File: config.mk
export PLATFORM = ihp-sg13g2
export DESIGN_NAME = jk_pattern_driver
export DESIGN_NICKNAME = d
export VERILOG_FILES = /design/src/rtl/jk_pkg.sv /design/src/rtl/jk_excite.sv /design/src/rtl/jk_pattern_driver.sv
export SDC_FILE = /design/constraint.sdc
export NUM_CORES = 1
export LEC_CHECK = 0
export ABC_AREA = 1
export ABC_CLOCK_PERIOD_IN_PS = 1900
export BUFFER_PORTS_ARGS = -buffer_cell sg13g2_buf_2
export CAP_MARGIN = 20
export CELL_PAD_IN_SITES_DETAIL_PLACEMENT = 2
export CELL_PAD_IN_SITES_GLOBAL_PLACEMENT = 2
export CORE_MARGIN = 24
export CORE_UTILIZATION = 34
export CTS_CLUSTER_DIAMETER = 100
export CTS_CLUSTER_SIZE = 5
export DETAILED_ROUTE_END_ITERATION = 10
export MAX_ROUTING_LAYER = Metal4
export PLACE_DENSITY_LB_ADDON = 0.1
export SKIP_CTS_REPAIR_TIMING = 1
export SLEW_MARGIN = 15
export SYNTH_ARGS = -nofsm -noshare
export SYNTH_HDL_FRONTEND = slang
export SYNTH_SLANG_ARGS = --single-unit
File: constraint.sdc
create_clock -name CLK -period 1.9 [get_ports CLK]
set_input_delay 0.095 -clock CLK [delete_from_list [all_inputs] [get_ports CLK]]
set_output_delay 0.095 -clock CLK [all_outputs]
set_load 0.01 [all_outputs]
File: src/rtl/jk_pkg.sv
// Shared types and constants for the JK pattern driver: FSM states,
// {J,K} excitation encodings and the supported pattern-length range.
package jk_pkg;

    typedef enum logic [1:0] {
        ST_IDLE  = 2'd0,
        ST_SHIFT = 2'd1,
        ST_CHECK = 2'd2
    } state_e;

    // Encodings are {J, K}; the toggle pair 2'b11 is deliberately absent.
    localparam logic [1:0] JK_HOLD  = 2'b00;
    localparam logic [1:0] JK_SET   = 2'b10;
    localparam logic [1:0] JK_RESET = 2'b01;

    localparam int WIDTH_MIN = 2;
    localparam int WIDTH_MAX = 32;

    function automatic logic [1:0] jk_encode(input logic q_cur, input logic q_next);
        if (q_cur == q_next) begin
            return JK_HOLD;
        end else if (q_next) begin
            return JK_SET;
        end else begin
            return JK_RESET;
        end
    endfunction

endpackage

File: src/rtl/jk_excite.sv
// Combinational JK excitation: picks the {J,K} pair that moves a JK flop
// from q_cur to q_next without ever using the toggle pair.
import jk_pkg::*;

module jk_excite (
    input  logic q_cur,
    input  logic q_next,
    output logic j,
    output logic k
);

    assign {j, k} = jk_encode(q_cur, q_next);

endmodule

File: src/rtl/jk_pattern_driver.sv
// Serial JK pattern driver: replays a WIDTH-bit Q pattern LSB-first as J/K.
// Define JK_FB_CHECK_EN to compare Q_FB against the internal Q model.
import jk_pkg::*;

module jk_pattern_driver #(
    parameter int WIDTH = 8,
    parameter int CNT_W = 8
) (
    input  logic             CLK,
    input  logic             RST,
    input  logic [WIDTH-1:0] DATA_IN,
    input  logic             LOAD_VALID,
    output logic             LOAD_READY,
    output logic             J,
    output logic             K,
    input  logic             Q_FB,
    output logic             BUSY,
    output logic             DONE,
    output logic             ERR,
    output logic [CNT_W-1:0] ERR_CNT
);

    localparam int IDX_W = (WIDTH > 2) ? $clog2(WIDTH) : 1;
    localparam logic [IDX_W-1:0] LAST_IDX = IDX_W'(WIDTH - 1);
    localparam logic [CNT_W-1:0] CNT_MAX  = '1;

    state_e             state_q, state_d;
    logic [WIDTH-1:0]   data_q, data_d;
    logic [IDX_W-1:0]   idx_q, idx_d;
    logic               q_m_q, q_m_d;
    logic               j_q, j_d;
    logic               k_q, k_d;
    logic               ready_q, ready_d;
    logic               done_q, done_d;
    logic               err_q, err_d;
    logic [CNT_W-1:0]   cnt_q, cnt_d;

    logic               next_bit;
    logic               ex_j, ex_k;
    logic               mismatch;

    // In IDLE the first bit comes straight from DATA_IN so bit 0 is driven at the handshake edge.
    assign next_bit = (state_q == ST_IDLE) ? DATA_IN[0] : data_q[0];

    jk_excite u_excite (
        .q_cur  (q_m_q),
        .q_next (next_bit),
        .j      (ex_j),
        .k      (ex_k)
    );

`ifdef JK_FB_CHECK_EN
    assign mismatch = (Q_FB != q_m_q);
`else
    logic unused_q_fb;
    assign unused_q_fb = Q_FB;
    assign mismatch    = 1'b0;
`endif

    always_comb begin
        state_d = state_q;
        data_d  = data_q;
        idx_d   = idx_q;
        q_m_d   = q_m_q;
        j_d     = 1'b0;
        k_d     = 1'b0;
        ready_d = ready_q;
        done_d  = 1'b0;
        err_d   = err_q;
        cnt_d   = cnt_q;

        // Every edge spent in SHIFT or CHECK checks the bit applied one cycle earlier.
        if ((state_q != ST_IDLE) && mismatch) begin
            err_d = 1'b1;
            if (cnt_q != CNT_MAX) begin
                cnt_d = cnt_q + 1'b1;
            end
        end

        case (state_q)
            ST_IDLE: begin
                ready_d = 1'b1;
                if (ready_q && LOAD_VALID) begin
                    state_d = ST_SHIFT;
                    data_d  = DATA_IN >> 1;
                    idx_d   = IDX_W'(1);
                    q_m_d   = DATA_IN[0];
                    j_d     = ex_j;
                    k_d     = ex_k;
                    ready_d = 1'b0;
                    err_d   = 1'b0;
                end
            end
            ST_SHIFT: begin
                data_d = data_q >> 1;
                idx_d  = idx_q + 1'b1;
                q_m_d  = data_q[0];
                j_d    = ex_j;
                k_d    = ex_k;
                if (idx_q == LAST_IDX) begin
                    state_d = ST_CHECK;
                end
            end
            ST_CHECK: begin
                done_d  = 1'b1;
                ready_d = 1'b1;
                state_d = ST_IDLE;
            end
            default: begin
                state_d = ST_IDLE;
            end
        endcase
    end

    always_ff @(posedge CLK) begin
        if (RST) begin
            state_q <= ST_IDLE;
            data_q  <= '0;
            idx_q   <= '0;
            q_m_q   <= 1'b0;
            j_q     <= 1'b0;
            k_q     <= 1'b1;
            ready_q <= 1'b0;
            done_q  <= 1'b0;
            err_q   <= 1'b0;
            cnt_q   <= '0;
        end else begin
            state_q <= state_d;
            data_q  <= data_d;
            idx_q   <= idx_d;
            q_m_q   <= q_m_d;
            j_q     <= j_d;
            k_q     <= k_d;
            ready_q <= ready_d;
            done_q  <= done_d;
            err_q   <= err_d;
            cnt_q   <= cnt_d;
        end
    end

    assign LOAD_READY = ready_q;
    assign J          = j_q;
    assign K          = k_q;
    assign BUSY       = (state_q != ST_IDLE);
    assign DONE       = done_q;
    assign ERR        = err_q;
    assign ERR_CNT    = cnt_q;

endmodule

* Word-level counts from Yosys, hierarchy flattened *
Index checks and enable logic that the tools add are counted.

storage, ports and cells
  bits in registers = 19
  bits of input ports = 12
  output and inout bits = 14
  logic and storage cells = 45

operators by class
  add/sub/neg operators = 1
  equal/unequal tests = 6
  muxes and demuxes = 21
  reductions and logical operators = 8

operator list
  operator                                                                 number
  8-bit one-hot mux with 2 select lines                                    1
  1-bit 2-to-1 mux                                                         8
  2-bit 2-to-1 mux                                                         4
  8-bit 2-to-1 mux                                                         1
  1-bit one-hot mux with 2 select lines                                    4
  3-bit one-hot mux with 2 select lines                                    1
  2-bit AND reduction                                                      3
  2-bit nonzero test                                                       3
  2-bit one-hot mux with 2 select lines                                    1
  3-bit by 1-bit adder with 3-bit output, second input constant            1
  3-bit equality test, second input constant                               1
  3-bit 2-to-1 mux                                                         1
  2-bit by 1-bit equality test with 1-bit output, second input constant    1
  2-bit equality test, second input constant                               1
  2-bit zero test                                                          1
  2-bit by 1-bit inequality test with 1-bit output, second input constant  1
  2-bit inequality test, second input constant                             1
  1-bit equality test                                                      1
  1-bit logical AND                                                        1

* Depth between registers and ports, before layout *
Gate-level depths: netlist of run 1.

  depth after elaboration = 6
  gate-level depth with buffers = 7
  depth with buffers taken out = 6

* By module *
Synthesis of run 1 repeated with hierarchy kept, for this count alone.

second synthesis, totals
  cells, all modules = 125
  area, all modules = 1705.5 sq um

modules (own cells, without submodules)
  module             times used  cells each  area an instance (sq um)  seq. area each (sq um)
  jk_pattern_driver  1           121         1669.2                    832.8
  jk_excite          1           4           36.3                      0.0

* Worst setup path after synthesis of run 1 *
Ideal clock, no wire load.

  kind = register to register
  from = register state_q[1]
  to = register data_q[0]
  library setup time = 121 ps
  arrival time = 636 ps
  data required time = 1779 ps
  path slack = 1143 ps
  cell stages (with the launch flop) = 7
  buffers on the path = 1
  clock period less this slack = 757 ps
  path through = dfrbpq_1 inv_8 nand2_2 buf_8 o21ai_1 nor2_1 nor2_1

between the ends
  word-level cells in the longest chain between the ends = 3
  elaborated cells between the ends (all ways) = 6
  classes of those cells = 2 x eq/ne; 1 x mux; 3 x reduce/logical

ends and longest elaborated chain
  item                                                                                              line                      text
  start, declared                                                                                   jk_pattern_driver.sv:27   state_e state_q, state_d;
  start signal, assigned                                                                            jk_pattern_driver.sv:128  state_q <= state_d;
  2-bit by 1-bit equality test with 1-bit output or 2-bit zero test (tied branches)                 jk_pattern_driver.sv:80   case (state_q)
  2-bit nonzero test (no line) or 2-bit by 1-bit inequality test with 1-bit output (tied branches)  -
  2-bit AND reduction (no line)                                                                     -
  end signal, assigned                                                                              jk_pattern_driver.sv:129  data_q <= data_d;
  end, declared                                                                                     jk_pattern_driver.sv:28   logic [WIDTH-1:0] data_q, data_d;

Parallel ways exist; a longest one is shown, timed or not.
A chain may end at the register's enable or synchronous reset.

* Worst setup path in the final report of run 1 *
  from = register state_q[0]
  to = register q_m_q

between the ends
  word-level cells in the longest chain between the ends = 3
  elaborated cells between the ends (all ways) = 6
  classes of those cells = 2 x eq/ne; 1 x mux; 3 x reduce/logical

ends and longest elaborated chain
  item                                                                                              line                      text
  2-bit by 1-bit equality test with 1-bit output or 2-bit zero test (tied branches)                 jk_pattern_driver.sv:80
  2-bit nonzero test (no line) or 2-bit by 1-bit inequality test with 1-bit output (tied branches)  -
  2-bit AND reduction (no line)                                                                     -
  end signal, assigned                                                                              jk_pattern_driver.sv:131  q_m_q <= q_m_d;
  end, declared                                                                                     jk_pattern_driver.sv:30   logic q_m_q, q_m_d;

Parallel ways exist; a longest one is shown, timed or not.

==> impl_metrics.json, run 1 <==
{
  "status": "complete, no violations",
  "power_density_nw_per_um2": 401,
  "p_sw_uw": 162,
  "overflow": 0,
  "io_buffers": 15,
  "synth_area_leader_cell": "dfrbpq_1",
  "finalSetupTns_ns": 0,
  "ys_types": 20,
  "ys_seq_area_share_pct": 49.0,
  "vias": 762,
  "rows": 18,
  "die_h_um": 119,
  "synth_area_sq_um": 1700,
  "grt_pass1_vias": 911,
  "cts_tree": "done",
  "drive_gt1_share_pct": 15.1,
  "crit_arrival_ns": 1.08,
  "synth-seq-cells": 17,
  "grt_pass1_wl_um": 5750,
  "io_pins": 26,
  "firstDrtPassIters": 4,
  "wl_metal4_um": 13,
  "synth_warnings": 1,
  "pwr-share-seq_pct": 64.5,
  "use_metal3_pct": 5.67,
  "clock_path_buffers": 2,
  "synth_top_area_share_pct": 49.0,
  "p_leak_uw": 0.172,
  "p_int_uw": 651,
  "clkPwrFrac_pct": 23.9,
  "maxSlewViolCount": 0,
  "start_util_pct": 35.4,
  "ff2ff_path_depth": 7,
  "synth_comb_area_leader": "simple AND/OR/NAND/NOR gates",
  "gp_congestion": 0.612,
  "hpwlAfterDp_um": 2800,
  "synth_area_leaders": "dfrbpq_1 (49%), nand2_1 (13%), nor2_1 (7.3%), nand3_1 (4.8%), inv_1 (4.2%)",
  "synth.most_common_cell": "nand2_1",
  "setup_viol": 0,
  "fin_nets": 177,
  "multi_input_area_sq_um": 650,
  "clk_latency_ns": 0.19,
  "grt_usage_pct": 5.28,
  "vdd_drop_max_v": 0.00289,
  "synth.avg_cell_area_sq_um": 13.6,
  "fill_cells": 345,
  "cts_made_buffers": 5,
  "cts.sinks": 17,
  "relSlewSlack_pct": 92.9,
  "synthSimpleGateAreaFrac_pct": 31.3,
  "antenna_left": 0,
  "synth.area.mux_share_pct": 0,
  "die_area_sq_um": 14100,
  "syn_inst": 125,
  "fin_skew_ns": 0.00154,
  "crit_type": "reg2reg",
  "maxCapViolCount": 0,
  "worst_setup_path_start_kind": "flop",
  "grt_max_degree": 9,
  "metal2_length_um": 2000,
  "whs_path_depth": 3,
  "synth_xor_area_share_pct": 0,
  "rsz0062_at_grt": "no",
  "worst_pin_slew_ns": 0.178,
  "synth_commonest_cells": "nand2_1 (31), dfrbpq_1 (17), nor2_1 (17)",
  "final-seq-area_sq_um": 833,
  "min_path_type": "in2reg",
  "worstPathRequired_ns": 1.97,
  "fin_crit_sh_pct": 53.3,
  "core-area_sq_um": 4800,
  "crit_fanout": 7,
  "grt.busiest_layer": "Metal2",
  "taps": 0,
  "swShare_pct": 19.9,
  "synth_compound_area_share_pct": 6.94,
  "first_iter_violations": 39,
  "hold_viol_final": 0,
  "drcViolationCount": 0,
  "min_period_ns": 1.01,
  "synth_flop_cell": "dfrbpq_1",
  "cp-end-kind": "flop",
  "total_power_uw": 813,
  "antenna_found_initial": 0,
  "hold_end": "data_q[6]$_SDFFE_PP0P_",
  "syn2layout_area_growth_pct": 19.4,
  "wl_per_cell_um": 20.6,
  "r2r_start": "state_q[0]$_SDFFE_PP0P_",
  "p_comb_share_pct": 11.6,
  "drv_fanout": 0,
  "die-width_um": 119,
  "fmax_ghz": 0.988,
  "routed-wl-metal3_um": 1400,
  "reg2reg_slack_ns": 0.89,
  "clockRootBuffer": "buf_4",
  "antennaDiodeCount": 0,
  "metal2_usage_pct": 10.1,
  "use_metal4_pct": 0,
  "hp-start": "DATA_IN[7]",
  "via_per_inst": 4.59,
  "clkTransAtPathRegs_ns": 0.04,
  "r2r-end": "q_m_q$_SDFFE_PP0P_",
  "htree_levels": 2,
  "routed_wl_um": 3420
}
-- through the flow --
step	instance area, sq um	std cells	util (%)	setup slack (ns)	hold slack (ns)
after floorplan	1870	149	-	1.14	0.213
after global placement	1940	158	40.4	0.881	0.287
after detailed placement	1940	158	40.4	0.857	0.293
after CTS	2030	166	42.3	0.843	0.104
after global routing	2030	166	42.3	0.731	0.111
final	2030	166	42.3	0.888	0.102
-- layer usage --
metal	vias up	share of wire, %
Metal1	445	-
Metal2	313	59
Metal3	4	41
Metal4	0	0.38
Metal5	-	0
-- worst max-delay path: stages (launching register included) --
cell,delay [ns]
dfrbpq_1,0.23
nand2b_2,0.12
nand2_2,0.08
buf_1,0.14
buf_1,0.15
nand2_1,0.05
nand2_1,0.05
nor2_1,0.06
-- cells by family (layout without fill, tap and decap cells) --
group                  count (synthesis)  after routing
AND/OR/NAND/NOR                       67             67
flip-flops                            17             17
other                                  2             26
AO/OA/AOI/OAI                         13             13
buffers and inverters                 26             43
-- layout make-up --
type / instances / share of cell area [%]
flip-flops and latches: 17 / 41.1
multi-input cells: 80 / 32.0
tie cells: 26 / 9.30
repair buffers: 21 / 8.86
inverters: 14 / 4.38
clock buffers: 5 / 3.58
clock inverters: 3 / 0.805
-- state kept, by name, indices dropped and copies added (netlist names) --
register    count
idx_q           3
J               1
q_m_q           1
DONE            1
K               1
state_q         2
LOAD_READY      1
data_q          7
-- cell usage in the layout, fill, tap and decap left out --
cell type / n
nor2b_1: 1
nand2b_1: 1
nand3_1: 9
nand2_1: 31
a21oi_1: 6
buf_4: 5
nor3_1: 3
nand2b_2: 1
nor2_1: 17
nand2_2: 3
buf_1: 6
buf_2: 15
dfrbpq_1: 17
inv_8: 1
tielo: 9
or2_1: 1
o21ai_1: 7
tiehi: 17
inv_1: 16
-- worst max-delay path by stage --
stage / startpoint / to / slack (ns) / cells after the start
after floorplan: state_q[1]$_SDFFE_PP0P_ / data_q[0]$_SDFFE_PP0P_ / 1.14 / 6
after global placement: state_q[0]$_SDFFE_PP0P_ / data_q[4]$_SDFFE_PP0P_ / 0.88 / 7
after detailed placement: state_q[0]$_SDFFE_PP0P_ / q_m_q$_SDFFE_PP0P_ / 0.86 / 7
after CTS: state_q[0]$_SDFFE_PP0P_ / q_m_q$_SDFFE_PP0P_ / 0.84 / 7
after global routing: LOAD_READY$_SDFFE_PP0P_ / data_q[5]$_SDFFE_PP0P_ / 0.73 / 8
final: state_q[0]$_SDFFE_PP0P_ / q_m_q$_SDFFE_PP0P_ / 0.89 / 7
-- power by group through the flow --
stage	logic (uW)	registers (uW)	clock network, uW
2_1_floorplan	71.4	529	0
3_3_place_gp	91.4	529	0
3_5_place_dp	95.3	531	0
4_1_cts	96.0	525	201
5_1_grt	113	527	220
6_report	94.2	525	194
No activity file was read; power rests on OpenSTA's default activity.
==> run 2: changes to the inputs <==
--- a/config.mk
+++ b/config.mk
@@ -6,13 +6,13 @@
 export NUM_CORES = 1
 export LEC_CHECK = 0
 export ABC_AREA = 1
-export ABC_CLOCK_PERIOD_IN_PS = 1900
+export ABC_CLOCK_PERIOD_IN_PS = 1000
 export BUFFER_PORTS_ARGS = -buffer_cell sg13g2_buf_2
 export CAP_MARGIN = 20
 export CELL_PAD_IN_SITES_DETAIL_PLACEMENT = 2
 export CELL_PAD_IN_SITES_GLOBAL_PLACEMENT = 2
 export CORE_MARGIN = 24
-export CORE_UTILIZATION = 34
+export CORE_UTILIZATION = 32
 export CTS_CLUSTER_DIAMETER = 100
 export CTS_CLUSTER_SIZE = 5
 export DETAILED_ROUTE_END_ITERATION = 10
==> constraint.sdc (replaced) <==
create_clock -name CLK -period 1 [get_ports CLK]
set_input_delay 0.05 -clock CLK [delete_from_list [all_inputs] [get_ports CLK]]
set_output_delay 0.05 -clock CLK [all_outputs]
set_load 0.01 [all_outputs]
==> impl_metrics.json, run 2 (synthesis results as in run 1) <==
{
  "power_density_nw_per_um2": 751,
  "routed_wl_um": 3530,
  "cp-end-kind": "flop",
  "metal2_usage_pct": 8.95,
  "hold_viol_final": 0,
  "pwr-share-seq_pct": 63.9,
  "hpwlAfterDp_um": 2800,
  "p_leak_uw": 0.178,
  "crit_arrival_ns": 0.95,
  "antennaDiodeCount": 0,
  "dpl_worst_slack_ns": 0.102,
  "total_power_uw": 1560,
  "grt_pass1_wl_um": 5480,
  "fin_nets": 181,
  "clkTransAtPathRegs_ns": 0.04,
  "fin_ws_ns": 0.120,
  "maxSlewViolCount": 0,
  "die-width_um": 121,
  "multi_input_area_sq_um": 650,
  "fin_skew_ns": 0.00552,
  "drcViolationCount": 0,
  "worstPathRequired_ns": 1.07,
  "rows": 18,
  "antenna_left": 0,
  "core-area_sq_um": 4930,
  "status": "complete, no violations",
  "grt.busiest_layer": "Metal2",
  "clockRootBuffer": "buf_4",
  "grt_usage_pct": 5.03,
  "rsz0062_at_grt": "no",
  "clk_latency_ns": 0.19,
  "setup_viol": 0,
  "die_h_um": 121,
  "grt_pass1_vias": 893,
  "cts_made_buffers": 5,
  "clock_path_buffers": 2,
  "mostFrequentLayoutCells": "nand2_1 (31), dfrbpq_1 (17), tiehi (17), nor2_1 (17), inv_1 (16)",
  "min_path_type": "in2reg",
  "p_comb_share_pct": 12.7,
  "worst_pin_slew_ns": 0.174,
  "fill_cells": 365,
  "final_common_cell": "nand2_1",
  "via_per_inst": 4.67,
  "first_iter_violations": 42,
  "gp_congestion": 0.587,
  "die_area_sq_um": 14600,
  "min_period_ns": 0.880,
  "cts.sinks": 17,
  "crit_fanout": 8,
  "largest-register": "data_q",
  "swShare_pct": 19.9,
  "htree_levels": 2,
  "clkPwrFrac_pct": 23.4,
  "drv_fanout": 0,
  "cts_tree": "done",
  "io_pins": 26,
  "worst_setup_path_start_kind": "flop",
  "overflow": 0,
  "fin_crit_sh_pct": 88.0,
  "use_metal4_pct": 0,
  "finalSetupTns_ns": 0,
  "io_buffers": 15,
  "syn2layout_area_growth_pct": 22.4,
  "grt_max_degree": 9,
  "use_metal3_pct": 5.87,
  "vias": 794,
  "vdd_drop_max_v": 0.00392,
  "firstDrtPassIters": 4,
  "maxCapViolCount": 0,
  "crit_type": "reg2reg",
  "final-seq-area_sq_um": 833,
  "biggestRegsByFlops": "data_q: 7 flops, idx_q: 3 flops, state_q: 2 flops",
  "fmax_ghz": 1.14,
  "p_sw_uw": 310,
  "p_int_uw": 1250,
  "taps": 0,
  "antenna_found_initial": 0,
  "start_util_pct": 34.4,
  "wl_per_cell_um": 20.8,
  "relSlewSlack_pct": 93.1,
  "drive_gt1_share_pct": 16.5,
  "largest_register_ffs": 7
}
[run 2: metrics by stage]
| stage | util, % | std cells | hold WS, ns | cell area (sq um) |
|---|---|---|---|---|
| finish | 42.2 | 170 | 0.0738 | 2080 |
| global route | 42.2 | 170 | 0.0695 | 2080 |
| CTS | 41.6 | 167 | 0.0701 | 2050 |
| detailed placement | 39.8 | 159 | 0.275 | 1960 |
| global placement | 39.8 | 159 | 0.260 | 1960 |
| floorplan | - | 149 | 0.168 | 1870 |
[run 2: per-layer routing]
metal | share of wire, % | routed length [um]
Metal2 | 56 | 1960
Metal3 | 44 | 1550
Metal4 | 0.34 | 12
Metal5 | 0 | 0
[run 2: final timing paths]
check	to	slack (ns)	start	cells after the start
max	data_q[0]$_SDFFE_PP0P_	0.12	state_q[1]$_SDFFE_PP0P_	7
min	data_q[6]$_SDFFE_PP0P_	0.07	DATA_IN[7]	3
max reg2reg	data_q[0]$_SDFFE_PP0P_	0.12	state_q[1]$_SDFFE_PP0P_	7
min reg2reg	K$_SDFF_PP1_	0.31	q_m_q$_SDFFE_PP0P_	2
[run 2: area by class of cell]
type	instances	share of cell area, %
flip-flops and latches	17	40.1
clock buffers	5	3.49
repair buffers	25	11.1
inverters	14	4.28
clock inverters	3	0.785
multi-input cells	80	31.2
tie cells	26	9.08
[run 2: critical path, stage by stage, from the launching register on]
cell and delay [ns]:
dfrbpq_1 0.26, inv_8 0.05, nand2_2 0.08, buf_4 0.14, nand2_1 0.05, o21ai_1 0.06
nor2_1 0.06, nor2_1 0.06
[run 2: power groups by stage]
stage / registers, uW / clock network [uW] / logic [uW]
global placement: 1010 / 0 / 180
floorplan: 1000 / 0 / 136
CTS: 997 / 384 / 187
detailed placement: 1010 / 0 / 186
finish: 997 / 366 / 198
global route: 1000 / 416 / 231
==> run 3: changes to the inputs <==
--- a/config.mk
+++ b/config.mk
@@ -6,13 +6,13 @@
 export NUM_CORES = 1
 export LEC_CHECK = 0
 export ABC_AREA = 1
-export ABC_CLOCK_PERIOD_IN_PS = 1000
+export ABC_CLOCK_PERIOD_IN_PS = 800
 export BUFFER_PORTS_ARGS = -buffer_cell sg13g2_buf_2
 export CAP_MARGIN = 20
 export CELL_PAD_IN_SITES_DETAIL_PLACEMENT = 2
 export CELL_PAD_IN_SITES_GLOBAL_PLACEMENT = 2
 export CORE_MARGIN = 24
-export CORE_UTILIZATION = 32
+export CORE_UTILIZATION = 29
 export CTS_CLUSTER_DIAMETER = 100
 export CTS_CLUSTER_SIZE = 5
 export DETAILED_ROUTE_END_ITERATION = 10
==> constraint.sdc (replaced) <==
create_clock -name CLK -period 0.8 [get_ports CLK]
set_input_delay 0.04 -clock CLK [delete_from_list [all_inputs] [get_ports CLK]]
set_output_delay 0.04 -clock CLK [all_outputs]
set_load 0.01 [all_outputs]
==> impl_metrics.json, run 3 (synthesis results as in run 1) <==
{
  "violations": "setup timing",
  "htree_levels": 2,
  "core-area_sq_um": 5480,
  "clockRootBuffer": "buf_4",
  "drv_fanout": 0,
  "fin_ws_ns": -0.0265,
  "antennaDiodeCount": 0,
  "grt_pass1_wl_um": 5940,
  "maxCapViolCount": 0,
  "min_path_type": "in2reg",
  "io_pins": 26,
  "vias": 815,
  "routed_wl_um": 3770,
  "ff2ff_path_depth": 6,
  "start_util_pct": 31.0,
  "relSlewSlack_pct": 92.6,
  "io_buffers": 15,
  "crit_arrival_ns": 0.90,
  "hpwlAfterDp_um": 2920,
  "worst_pin_slew_ns": 0.185,
  "clock_path_buffers": 2,
  "cts.sinks": 17,
  "worst_setup_path_start_kind": "flop",
  "gp_congestion": 0.619,
  "antenna_left": 0,
  "mostFrequentLayoutCells": "nand2_1 (26), buf_2 (20), tiehi (17)",
  "whs_path_depth": 3,
  "wl_per_cell_um": 20.9,
  "clk_latency_ns": 0.19,
  "clkTransAtPathRegs_ns": 0.04,
  "crit_fanout": 7,
  "vdd_drop_max_v": 0.0228,
  "syn2layout_area_growth_pct": 31.3,
  "min_period_ns": 0.827,
  "largest-register": "data_q",
  "worstPathRequired_ns": 0.87,
  "clkPwrFrac_pct": 23.0,
  "hold_viol_final": 0,
  "swShare_pct": 20.2,
  "die_h_um": 125,
  "via_per_inst": 4.53,
  "grt_usage_pct": 4.93,
  "total_power_uw": 1990,
  "p_int_uw": 1590,
  "hold_end": "data_q[6]$_SDFFE_PP0P_",
  "hp-start": "DATA_IN[7]",
  "biggestRegsByFlops": "data_q: 7 flops, idx_q: 3 flops, state_q: 2 flops",
  "crit_type": "reg2reg",
  "overflow": 0,
  "pwr-share-seq_pct": 62.8,
  "fin_skew_ns": 0.00381,
  "reg2reg_slack_ns": -0.03,
  "p_sw_uw": 402,
  "cts_tree": "done",
  "cp-end-kind": "flop",
  "taps": 0,
  "final_common_cell": "nand2_1",
  "r2r-end": "data_q[4]$_SDFFE_PP0P_",
  "maxSlewViolCount": 0,
  "status": "complete, but fails checks",
  "firstDrtPassIters": 4,
  "r2r_start": "state_q[1]$_SDFFE_PP0P_",
  "setup_viol": 6,
  "drive_gt1_share_pct": 25.6,
  "p_comb_share_pct": 14.2,
  "antenna_found_initial": 0,
  "cts_made_buffers": 5,
  "die-width_um": 125,
  "dpl_worst_slack_ns": -0.0428,
  "die_area_sq_um": 15500,
  "grt_max_degree": 9,
  "power_density_nw_per_um2": 893,
  "first_iter_violations": 36,
  "fin_nets": 191,
  "grt_pass1_vias": 897,
  "finalSetupTns_ns": -0.0618,
  "fin_crit_sh_pct": 103,
  "drcViolationCount": 0,
  "p_leak_uw": 0.203,
  "fmax_ghz": 1.21,
  "rsz0062_at_grt": "yes",
  "largest_register_ffs": 7,
  "rows": 19
}
==> run 3: worst max path at each step <==
stage / startpoint / slack [ns] / to
2_1_floorplan: state_q[1]$_SDFFE_PP0P_ / 0.04 / data_q[0]$_SDFFE_PP0P_
3_3_place_gp: state_q[1]$_SDFFE_PP0P_ / -0.003 / data_q[0]$_SDFFE_PP0P_
3_5_place_dp: state_q[1]$_SDFFE_PP0P_ / -0.04 / data_q[4]$_SDFFE_PP0P_
4_1_cts: state_q[1]$_SDFFE_PP0P_ / -0.1 / BUSY
5_1_grt: state_q[1]$_SDFFE_PP0P_ / -0.1 / data_q[4]$_SDFFE_PP0P_
6_report: state_q[1]$_SDFFE_PP0P_ / -0.03 / data_q[4]$_SDFFE_PP0P_
==> run 3: power by group through the flow <==
| stage | sequential [uW] | clock (uW) | combinational, uW |
|---|---|---|---|
| after global routing | 1250 | 529 | 325 |
| after global placement | 1260 | 0 | 239 |
| after floorplan | 1260 | 0 | 169 |
| after detailed placement | 1260 | 0 | 251 |
| final | 1250 | 458 | 284 |
| after CTS | 1250 | 481 | 254 |
==> run 3: area by class of cell <==
class | instances | area [sq um]
Clock buffer | 5 | 72.6
Clock inverter | 3 | 16.3
Fill cell | 410 | 3250
Inverter | 14 | 99.8
Multi-Input combinational cell | 80 | 677
Sequential cell | 17 | 838
Tie cell | 26 | 189
Timing Repair Buffer | 35 | 337
==> run 3: layer usage <==
| metal | global-route usage, % | vias to the layer above | routed length (um) |
|---|---|---|---|
| Metal1 | - | 474 | - |
| Metal2 | 9.49 | 339 | 2270 |
| Metal3 | 5.22 | 2 | 1500 |
| Metal4 | 0 | 0 | 3 |
| Metal5 | - | - | 0 |
==> run 3: worst max-delay path, stage by stage, from the launching register on <==
cell,delay [ns]
dfrbpq_2,0.22
inv_8,0.03
nand2_2,0.11
buf_2,0.13
o21ai_1,0.10
nor2_1,0.05
nor2_1,0.05
==> run 3: stage by stage <==
stage	cells	hold slack (ns)	cell area [sq um]	util [%]
3_3_place_gp	167	0.267	2030	37.1
4_1_cts	175	0.0597	2120	38.7
5_1_grt	180	0.0681	2230	40.7
6_report	180	0.0576	2230	40.7
2_1_floorplan	149	0.158	1870	-
3_5_place_dp	167	0.264	2030	37.1
